==> src/rtl/led_share_arbiter_if.sv <==
// Bundle between the LED display sources and the LED arbiter.
// Ports: req/data come from the sources (master side); led/grant/busy
//        go back from the arbiter (slave side) toward the pins and sources.
interface led_share_arbiter_if #(
   parameter int N_REQ = 4
);
   logic [N_REQ-1:0]    req;    // per-source level request, bit i = source i
   logic [16*N_REQ-1:0] data;   // source i word in data[16*i +: 16]
   logic [15:0]         led;    // registered LED drive
   logic [N_REQ-1:0]    grant;  // registered one-hot grant, zero when idle
   logic                busy;   // registered, equals |grant

   modport master (
      output req,
      output data,
      input  led,
      input  grant,
      input  busy
   );

   modport slave (
      input  req,
      input  data,
      output led,
      output grant,
      output busy
   );
endinterface

==> src/rtl/led_share_arbiter.sv <==
// Round-robin time-share of the 16 user LEDs between N_REQ display sources,
// each winner holding the LEDs for DWELL cycles; grant/led one edge after req.
// No backpressure: req is level-sensitive, a source drops req to release early.
// Ports: clk, rst (sync, active-high); bus.slave carries req/data in and
//        led/grant/busy out, all outputs registered.
module led_share_arbiter #(
   parameter int          N_REQ        = 4,
   parameter int          DWELL        = 100_000_000,
   parameter logic [15:0] IDLE_PATTERN = 16'h0000
) (
   input logic                clk,
   input logic                rst,
   led_share_arbiter_if.slave bus
);

   localparam int             IW       = (N_REQ > 1) ? $clog2(N_REQ) : 1;
   localparam int             CW       = (DWELL > 0) ? $clog2(DWELL + 1) : 1;
   localparam logic [CW-1:0]  RELOAD   = CW'(DWELL - 1);
   localparam logic [IW-1:0]  LAST_RST = IW'(N_REQ - 1);

   typedef enum logic {IDLE, HOLD} state_t;

   state_t           state;
   logic [CW-1:0]    cnt;
   logic [IW-1:0]    last;      // most recent winner; also the current grantee in HOLD
   logic [N_REQ-1:0] grant_q;
   logic             busy_q;
   logic [15:0]      led_q;

   // Per-source views of the flat data bus.
   logic [15:0] slice [N_REQ];
   for (genvar i = 0; i < N_REQ; i++) begin : g_slice
      assign slice[i] = bus.data[16*i +: 16];
   end

   // Round-robin search: first set req bit starting at last+1, wrapping.
   logic             win_found;
   logic [IW-1:0]    win_idx;
   logic [N_REQ-1:0] win_onehot;
   logic [IW-1:0]    cand;

   always_comb begin
      win_found  = 1'b0;
      win_idx    = '0;
      win_onehot = '0;
      cand       = '0;
      for (int k = 1; k <= N_REQ; k++) begin
         cand = IW'((int'(last) + k) % N_REQ);
         if (!win_found && bus.req[cand]) begin
            win_found        = 1'b1;
            win_idx          = cand;
            win_onehot[cand] = 1'b1;
         end
      end
   end

   // Re-arbitrate when idle, when the dwell ran out, or when the grantee
   // let go of its request. A sole requester at expiry simply re-wins,
   // so grant stays steady with no gap.
   logic arb_evt;
   assign arb_evt = (state == IDLE) || (cnt == '0) || !bus.req[last];

   always_ff @(posedge clk) begin
      if (rst) begin
         state   <= IDLE;
         cnt     <= '0;
         last    <= LAST_RST;
         grant_q <= '0;
         busy_q  <= 1'b0;
         led_q   <= IDLE_PATTERN;
      end else if (arb_evt) begin
         if (win_found) begin
            state   <= HOLD;
            cnt     <= RELOAD;
            last    <= win_idx;
            grant_q <= win_onehot;
            busy_q  <= 1'b1;
            led_q   <= slice[win_idx];
         end else begin
            state   <= IDLE;
            cnt     <= '0;
            grant_q <= '0;
            busy_q  <= 1'b0;
            led_q   <= IDLE_PATTERN;
         end
      end else begin
         // cnt is nonzero here, so the decrement never wraps.
         cnt   <= cnt - 1'b1;
         led_q <= slice[last];
      end
   end

   assign bus.grant = grant_q;
   assign bus.busy  = busy_q;
   assign bus.led   = led_q;

endmodule

==> src/flat_wrapper.sv <==
// flat-port wrapper written by rule: the top's interface ports become plain ports
module led_share_arbiter_flat 
#(
   parameter int          N_REQ        = 4,
   parameter int          DWELL        = 100_000_000,
   parameter logic [15:0] IDLE_PATTERN = 16'h0000
)
  (clk, rst, bus_req, bus_data, bus_led, bus_grant, bus_busy);
  led_share_arbiter_if #(.N_REQ(N_REQ)) bus_i ();
  input logic clk;
  input logic rst;
  input wire logic [$bits(bus_i.req)-1:0] bus_req;
  input wire logic [$bits(bus_i.data)-1:0] bus_data;
  output wire logic [$bits(bus_i.led)-1:0] bus_led;
  output wire logic [$bits(bus_i.grant)-1:0] bus_grant;
  output wire logic [$bits(bus_i.busy)-1:0] bus_busy;
  assign bus_i.req = bus_req;
  assign bus_i.data = bus_data;
  assign bus_led = bus_i.led;
  assign bus_grant = bus_i.grant;
  assign bus_busy = bus_i.busy;
  led_share_arbiter #(.N_REQ(N_REQ), .DWELL(DWELL), .IDLE_PATTERN(IDLE_PATTERN)) u_core (.clk(clk), .rst(rst), .bus(bus_i));
endmodule
==> config.mk <==
export PLATFORM = ihp-sg13g2
export DESIGN_NAME = led_share_arbiter_flat
export DESIGN_NICKNAME = d
export VERILOG_FILES = /design/src/rtl/led_share_arbiter_if.sv /design/src/rtl/led_share_arbiter.sv /design/src/flat_wrapper.sv
export SDC_FILE = /design/constraint.sdc
export NUM_CORES = 1
export LEC_CHECK = 0
export BUFFER_PORTS_ARGS = -buffer_cell sg13g2_buf_1
export CAP_MARGIN = 20
export CORE_MARGIN = 20
export CORE_UTILIZATION = 35
export DETAILED_ROUTE_END_ITERATION = 6
export PLACE_DENSITY = 0.62
export SLEW_MARGIN = 20
export SYNTH_ARGS = -nofsm -noshare
export SYNTH_HDL_FRONTEND = slang
export SYNTH_SLANG_ARGS = --single-unit
==> constraint.sdc <==
create_clock -name clk -period 2.02 [get_ports clk]
set_input_delay 0.202 -clock clk [delete_from_list [all_inputs] [get_ports clk]]
set_output_delay 0.202 -clock clk [all_outputs]
set_load 0.005 [all_outputs]
==> results of run 1 <==
power groups by stage:
stage / clock network [mW] / logic (mW) / registers, mW
after floorplan: 0 / 0.492 / 1.51
after global placement: 0 / 0.618 / 1.52
after detailed placement: 0 / 0.623 / 1.52
after CTS: 0.416 / 0.629 / 1.50
after global routing: 0.456 / 0.677 / 1.51
final: 0.397 / 0.625 / 1.51
flip-flops by register name (all words and copies together), names as in the netlist:
register and count:
u_core.bus.grant 4, u_core.last 2, u_core.bus.led 16, u_core.cnt 27, u_core.state 1
critical path, stage by stage, from the launching register on:
cell and delay, ns:
dfrbpq_1 0.22, or4_1 0.33, nor4_2 0.21, a21oi_2 0.14, buf_1 0.15, buf_1 0.16, or3_1 0.18, a21oi_1 0.07
cell usage in the layout, fill, tap and decap left out, types with 3 or more instances in the layout:
cell type	count
dfrbpq_1	50
and2_1	19
buf_1	115
nand3_1	8
nand2_1	9
a21oi_1	31
buf_4	9
a21o_1	16
o21ai_1	14
nor2_1	12
buf_2	3
nand2b_1	8
xnor2_1	5
nand4_1	3
nor3_1	11
nand3b_1	5
or2_1	8
mux4_1	33
or4_1	3
inv_1	14
nor2b_1	4
tiehi	50
xor2_1	9
nor4_2	3
layout make-up:
type,instances,area [µm²]
inverter,8,43.5
timing repair buffer,118,862
clock inverter,6,32.7
tie,50,363
clock buffer,9,131
fill,985,9180
multi-input combinational,217,3170
sequential,50,2450
layer usage:
layer	global-route usage	up-vias	share of wire
Metal3	0.0944	10	0.49
Metal4	0	0	0.0030
Metal5	0	-	0
Metal2	0.137	1227	0.51
Metal1	-	1441	-
how the worst max path moves through the flow:
stage                                        start                               end  slack, ns  depth (start not counted)
final                     u_core.cnt[0]$_SDFF_PP0_  u_core.bus.grant[0]$_SDFFE_PP0P_       0.44                          7
after floorplan                         bus_req[1]     u_core.bus.led[10]$_SDFF_PP0_       0.72                          8
after CTS                 u_core.cnt[0]$_SDFF_PP0_  u_core.bus.grant[0]$_SDFFE_PP0P_       0.46                          7
after global placement                  bus_req[3]         u_core.cnt[22]$_SDFF_PP0_       0.46                          9
after global routing      u_core.cnt[0]$_SDFF_PP0_  u_core.bus.grant[0]$_SDFFE_PP0P_       0.37                          7
after detailed placement                bus_req[3]         u_core.cnt[22]$_SDFF_PP0_       0.44                          9
cell families (layout without fill, tap and decap cells):
logic type	after synthesis	count (layout)	synth area share
and+or+nand+nor	104	104	0.173
AOI/OAI and AO/OA	65	65	0.112
other	1	50	0.00122
buffers and inverters	30	141	0.0528
xor gates and xnor gates	14	14	0.0342
muxes	34	34	0.215
DFF	50	50	0.412
==> flow_summary.ini, run 1 <==
[logic_synthesis]
yosysUniqueCellTypes = 36
yosysSeqAreaShare = 0.412
synth-seq-cells = 50
synth_cells = 298
syn_area_per_cell_um2 = 19.9
synth_most_common_cell = dfrbpq_1
ys_warn_count = 1
synth_area_mm2 = 0.00594
yosysTopAreaCell = dfrbpq_1
ys_top_cells_by_area = dfrbpq_1 41%, mux4_1 21%, a21oi_1 4.7%
synth_top_area_frac = 0.412
synth_flop_cell = dfrbpq_1
synth_common_cells = 50 x dfrbpq_1, 33 x mux4_1, 31 x a21oi_1, 19 x and2_1, 16 x a21o_1

[routing]
wl_metal4_um = 37
wire_per_inst_um = 26.7
ant_nets = 0
metal3WireLength_mm = 5.94
drt-vias-per-instance = 5.85
drt-initial-drc-count = 100
metal2_length_mm = 6.23
drc = 0
vias = 2678
drtPass1Iterations = 4
totalWireLength_mm = 12.2

[placement]
dp.cells = 443
place_congestion = 0.481
place_ws_ns = 0.440
place_hpwl_mm = 9.85
placed_cell_area_mm2 = 0.00689
numPortBuffers = 90

[die]
die_area_mm2 = 0.0290
n_tap_cell = 0
core-area_mm2 = 0.0162
fp.dieH_um = 170
die_w_um = 170
ios = 91
initial_core_util = 0.366
num_rows = 33

[setup_path]
critPathLaunchType = flop
endpoint_kind = flop
required_ns = 2.13
worstReg2RegStart = u_core.cnt[0]$_SDFF_PP0_
rr_worst_depth = 7
path_class = reg2reg
arrival_ns = 1.69
rrSetupSlack_ns = 0.44
cp_max_fo = 8
rr_endpoint = u_core.bus.grant[0]$_SDFFE_PP0P_

[cells_and_area]
n_antenna_cell = 0
final_nets = 524
syn2layout_area_growth_pct = 18.7
final_area_mm2 = 0.00705
final_util = 0.435
final_layout_size_suffix_gt1_frac = 0.0459
final_cells = 458

[hold_path]
min_to = u_core.cnt[26]$_SDFF_PP0_
min_from = rst
hold_depth = 2
holdCritPathClass = in2reg

[power_and_ir_drop]
pwr-share-comb = 0.247
power.switching_uw = 535
ir_drop_mv = 2.56
fin_total_pwr_mw = 2.53
cellPowerDensity_mw_per_mm2 = 358
p_leak_nw = 605
p_int_mw = 1.99
power.share.clock = 0.157
switching_share = 0.212
power_frac_seq = 0.596

[timing]
setup_violations = 0
hold_viol_final = 0
max_slew_margin = 0.897
holdWs_ns = 0.210
finalCriticalPeriod_ns = 1.58
drv_fanout = 0
finalMaxSlewViolations = 0
finClkSkew_ns = 0.00560
rsz0062_at_grt = false
fin_ws_ns = 0.436
clock.fmax_mhz = 631
finalCritPeriodShare = 0.784
tns_ns = 0
tightestPinTransition_ns = 0.259

[clock_tree]
cts_tree = done
clock_latency_ns = 0.24
clock_path_buffers = 2
post-cts-setup-buffer-count = 0
clkSlewWorstSetupHoldPaths_ns = 0.05
h-tree-depth = 3
post_cts_resized = 0
cts_inserted_buffers = 9
cts-root-buf = buf_4
holdBufCountCts = 0
clkSinkCount = 50

[global_route]
grt_pass1_wl_mm = 18.8
grt_pass1_vias = 2928
antenna_found_initial = 0
grt_overflow = 0
grt_max_degree = 9
track_usage = 0.0566

[run]
drv_cap = 0

[outcome]
status = completed
No activity file was read; power rests on OpenSTA's default activity.
==> inputs of run 2 (changes only) <==
ABC_AREA = 1   (was default)
PLACE_DENSITY = 0.64   (was 0.62)
clock period = 1.45 ns   (was 2.02 ns; I/O delays follow)
==> flow_summary.ini, run 2 <==
[outcome]
status = finished, violations left
violations = setup timing

[die]
n_tap_cell = 0
initial_core_util = 0.365
die_area_mm2 = 0.0302
die_w_um = 174
core-area_mm2 = 0.0171
fp.dieH_um = 174
num_rows = 34
ios = 91

[placement]
dp.cells = 660
numPortBuffers = 90
place_hpwl_mm = 12.3
place_congestion = 0.579
placed_cell_area_mm2 = 0.00764

[logic_synthesis]
synth_top_area_frac = 0.391
synth_comb_area_leader = simple AND/OR/NAND/NOR gates
ys_warn_count = 1
synth_flop_cell = dfrbpq_1
yosysTopAreaCell = dfrbpq_1
yosysUniqueCellTypes = 30
muxShareOfSynthArea = 0
synth_cells = 474
synth-seq-cells = 50
yosysSeqAreaShare = 0.391
ys_top_cells_by_area = dfrbpq_1 39%, a21oi_1 10%, nand2_1 8.1%
synth_compound_area_frac = 0.211
yosys.area_share.simple = 0.249
syn_area_per_cell_um2 = 13.2
synth_xor_area_frac = 0.0301
synth_common_cells = 70 x a21oi_1, 70 x nand2_1, 55 x inv_1, 50 x dfrbpq_1, 40 x nand3_1
synth_area_mm2 = 0.00627

[global_route]
grt_pass1_vias = 3770
grt_overflow = 0
grt_pass1_wl_mm = 24.3
track_usage = 0.0700
antenna_found_initial = 0
grt_max_degree = 9

[timing]
hold_viol_final = 0
finalMaxSlewViolations = 0
finalCritPeriodShare = 1.02
finClkSkew_ns = 0.0108
setup_violations = 5
fin_ws_ns = -0.0218
max_slew_margin = 0.912
tns_ns = -0.0431
drv_fanout = 0
rsz0062_at_grt = true
finalCriticalPeriod_ns = 1.47
clock.fmax_mhz = 679
tightestPinTransition_ns = 0.220

[cells_and_area]
final_cells = 729
mostFrequentLayoutCell = buf_1
largest_reg_flops = 27
final_area_mm2 = 0.00868
regMostFlops = u_core.cnt
syn2layout_area_growth_pct = 38.5
final_util = 0.506
final_layout_size_suffix_gt1_frac = 0.185
layout_common_cells = 175 x buf_1, 57 x inv_1, 56 x nand2_1, 50 x tiehi
final_nets = 795
n_antenna_cell = 0

[clock_tree]
clock_path_buffers = 2
clkSlewWorstSetupHoldPaths_ns = 0.05
clock_latency_ns = 0.24
cts_inserted_buffers = 9
holdBufCountCts = 0
clkSinkCount = 50
h-tree-depth = 3
cts_tree = done
cts-root-buf = buf_4

[run]
drv_cap = 0

[power_and_ir_drop]
p_int_mw = 4.74
ir_drop_mv = 24.1
power.share.clock = 0.078
p_leak_nw = 571
cellPowerDensity_mw_per_mm2 = 861
power_frac_seq = 0.346
switching_share = 0.366
fin_total_pwr_mw = 7.47
power.switching_mw = 2.74
pwr-share-comb = 0.576

[routing]
drc = 0
drt-vias-per-instance = 5.33
drtPass1Iterations = 4
ant_nets = 0
drt-initial-drc-count = 186
totalWireLength_mm = 15.9
wl_metal4_um = 616
wire_per_inst_um = 21.8
metal2_length_mm = 9.08
metal3WireLength_mm = 6.24
vias = 3884

[setup_path]
required_ns = 1.57
arrival_ns = 1.59
endpoint_kind = flop
worstReg2RegStart = u_core.last[0]$_SDFFE_PP1P_
cp-startpoint = u_core.last[0]$_SDFFE_PP1P_
cp_max_fo = 8
critPathLaunchType = flop
path_class = reg2reg

[hold_path]
min_from = bus_data[11]
holdCritPathClass = in2reg
==> run 2: metal layers <==
metal	global-route usage	up-vias	share of wire
Metal5	0	-	0
Metal4	0	0	0.039
Metal3	0.0991	95	0.39
Metal2	0.192	1712	0.57
Metal1	-	2077	-
==> run 2: metrics by stage <==
step	hold WS (ns)	setup slack (ns)
2_1_floorplan	0.274	0.00766
3_3_place_gp	0.294	-0.0788
3_5_place_dp	0.301	-0.119
4_1_cts	0.139	-0.00245
5_1_grt	0.165	-0.132
6_report	0.180	-0.0218
==> run 2: kinds of logic (layout without fill, tap and decap cells) <==
logic type             after synthesis  count (layout)
other                                1              50
AO/OA/AOI/OAI                      135             135
buffers and inverters               90             296
AND/OR/NAND/NOR                    185             185
flip-flops                          50              50
XOR/XNOR                            13              13
==> run 2: cell type report <==
class / count / area (µm²)
multi-input cells: 333 / 3310
clock buffers: 9 / 131
clock inverters: 6 / 32.7
fillers: 1060 / 8470
repair buffers: 218 / 2000
flip-flops and latches: 50 / 2450
tie cells: 50 / 363
inverters: 63 / 390
==> run 2: final timing paths <==
kind                                    to  slack (ns)  cells after the start
min          u_core.bus.led[11]$_SDFF_PP0_        0.18                      5
max reg2reg   u_core.bus.led[9]$_SDFF_PP0_       -0.02                     16
max           u_core.bus.led[9]$_SDFF_PP0_       -0.02                     16
min reg2reg       u_core.cnt[9]$_SDFF_PP0_        0.31                      2
==> run 2: power groups by stage <==
stage / sequential (mW) / combinational [mW] / clock [mW]
global route: 2.61 / 4.73 / 0.656
global placement: 2.60 / 3.36 / 0
finish: 2.59 / 4.31 / 0.580
detailed placement: 2.61 / 3.44 / 0
floorplan: 2.58 / 2.34 / 0
CTS: 2.59 / 3.63 / 0.606
==> run 2: what timing repair did <==
action                     in CTS  in global routing
setup buffers                  39                 26
resized for setup              15                 82
setup endpoints to repair      31                 49
hold endpoints to repair        0                  0
pin swaps                       6                 31
==> run 2: worst max-delay path, cell delays in order (launching register included) <==
cell	delay [ns]
dfrbpq_2	0.24
inv_4	0.06
nor2_2	0.09
inv_2	0.05
nand2_2	0.04
nor2_2	0.04
nor2_2	0.09
nand2_2	0.08
nand3_1	0.07
nand2_2	0.09
buf_8	0.11
inv_8	0.04
buf_1	0.09
a21oi_1	0.07
o21ai_1	0.05
nand3_1	0.09
nand2b_1	0.05
==> inputs of run 3 (changes only) <==
ABC_AREA = default   (was 1)
==> flow_summary.ini, run 3 (same netlist as run 1, synthesis figures left out) <==
[timing]
tightestPinTransition_ns = 0.354
finClkSkew_ns = 0.00747
rsz0062_at_grt = true
setup_violations = 0
finalCritPeriodShare = 0.938
finalMaxSlewViolations = 0
max_slew_margin = 0.859
finalCriticalPeriod_ns = 1.36
clock.fmax_mhz = 735
holdWs_ns = 0.112
drv_fanout = 0
hold_viol_final = 0

[routing]
vias = 2755
ant_nets = 0
drtPass1Iterations = 4
drc = 0
drt-vias-per-instance = 5.90
wire_per_inst_um = 27.1
drt-initial-drc-count = 134
totalWireLength_mm = 12.6

[cells_and_area]
regMostFlops = u_core.cnt
final_nets = 533
mostFrequentLayoutCell = buf_1
syn2layout_area_growth_pct = 20.9
fillers = 988
final_area_mm2 = 0.00718
largest_reg_flops = 27
multi_input_area_mm2 = 0.00317
final_layout_size_suffix_gt1_frac = 0.0642
layout_common_cells = 115 x buf_1, 50 x dfrbpq_1, 50 x tiehi, 33 x mux4_1, 31 x a21oi_1
final_cells = 467
n_antenna_cell = 0
seq_area_mm2 = 0.00245

[power_and_ir_drop]
p_leak_nw = 595
fin_total_pwr_mw = 3.57
ir_drop_mv = 14.5
cellPowerDensity_mw_per_mm2 = 497

[hold_path]
min_from = rst
min_to = u_core.cnt[26]$_SDFF_PP0_
holdCritPathClass = in2reg
hold_depth = 2

[clock_tree]
cts-root-buf = buf_4
cts_tree = done
cts_inserted_buffers = 9
holdBufCountCts = 0
clock_latency_ns = 0.24
clock_path_buffers = 2
clkSinkCount = 50
h-tree-depth = 3
clkSlewWorstSetupHoldPaths_ns = 0.05

[die]
core-area_mm2 = 0.0162
die_w_um = 170
die_area_mm2 = 0.0290
n_tap_cell = 0
fp.dieH_um = 170
ios = 91
initial_core_util = 0.366
num_rows = 33

[setup_path]
slowest_delay_ns = 0.24
slowest_stage = dfrbpq_1
path_cells = nand2b_2, o21ai_1, a221oi_1, buf_4, buf_8, mux4_1, a21o_1
rr_worst_depth = 7
required_ns = 1.57
rr_endpoint = u_core.bus.led[5]$_SDFF_PP0_
worstReg2RegStart = u_core.last[0]$_SDFFE_PP1P_
endpoint_kind = flop
arrival_ns = 1.48
path_class = reg2reg
rrSetupSlack_ns = 0.09
cp_max_fo = 8
critPathLaunchType = flop

[placement]
placed_cell_area_mm2 = 0.00699
dp.cells = 451
numPortBuffers = 90
place_hpwl_mm = 10.0
place_congestion = 0.495

[run]
drv_cap = 0

[global_route]
grt_max_degree = 9
grt_pass1_wl_mm = 19.3
track_usage = 0.0586
grt_overflow = 0
grt_pass1_vias = 2939
antenna_found_initial = 0

[outcome]
status = completed
[run 3: routing by layer]
| layer | vias up | share of wire | routed length (µm) | GRT usage |
|---|---|---|---|---|
| Metal1 | 1463 | - | - | - |
| Metal2 | 1257 | 0.52 | 6610 | 0.145 |
| Metal3 | 35 | 0.47 | 5880 | 0.0951 |
| Metal4 | 0 | 0.012 | 152 | 0 |
| Metal5 | - | 0 | 0 | 0 |
[run 3: where the power goes]
part           internal (mW)  switching [mW]
Combinational          0.526           0.391
Clock                  0.242           0.315
Sequential              2.04          0.0561
Total                   2.81           0.762
[run 3: cell type report]
cell class	count	area share
Clock buffer	9	0.0182
Multi-Input combinational cell	217	0.441
Tie cell	50	0.0505
Inverter	8	0.00606
Timing Repair Buffer	127	0.138
Clock inverter	6	0.00455
Sequential cell	50	0.341
[run 3: worst max-delay path: cells and delay by family (launching register included)]
family          cells  cell delay [ns]
flops               1             0.24
mux                 1             0.15
buf+inv             2             0.32
compound gates      3             0.41
simple gates        1             0.13
[run 3: repair_timing]
action                                  in CTS  in global routing
gates resized for setup                      0                  8
endpoints found under the hold margin        0                  0
setup buffers                                0                  1
endpoints found under the setup margin       0                 28
[run 3: worst max-delay path by stage]
stage	start	end	cells after the start
final	u_core.last[0]$_SDFFE_PP1P_	u_core.bus.led[5]$_SDFF_PP0_	7
after global routing	u_core.cnt[1]$_SDFF_PP0_	u_core.last[1]$_SDFFE_PP1P_	6
after CTS	u_core.cnt[0]$_SDFF_PP0_	u_core.bus.led[5]$_SDFF_PP0_	6
after detailed placement	u_core.cnt[0]$_SDFF_PP0_	u_core.bus.led[1]$_SDFF_PP0_	6
after global placement	bus_req[1]	u_core.cnt[24]$_SDFF_PP0_	8
after floorplan	u_core.last[0]$_SDFFE_PP1P_	u_core.bus.led[10]$_SDFF_PP0_	8
[run 3: through the flow]
step / utilization / setup WS, ns / TNS (ns)
3_3_place_gp: 0.431 / 0.0867 / 0
5_1_grt: 0.443 / -0.00248 / -0.00479
2_1_floorplan: - / 0.164 / 0
3_5_place_dp: 0.431 / 0.0492 / 0
4_1_cts: 0.441 / 0.0294 / 0
6_report: 0.443 / 0.0896 / 0
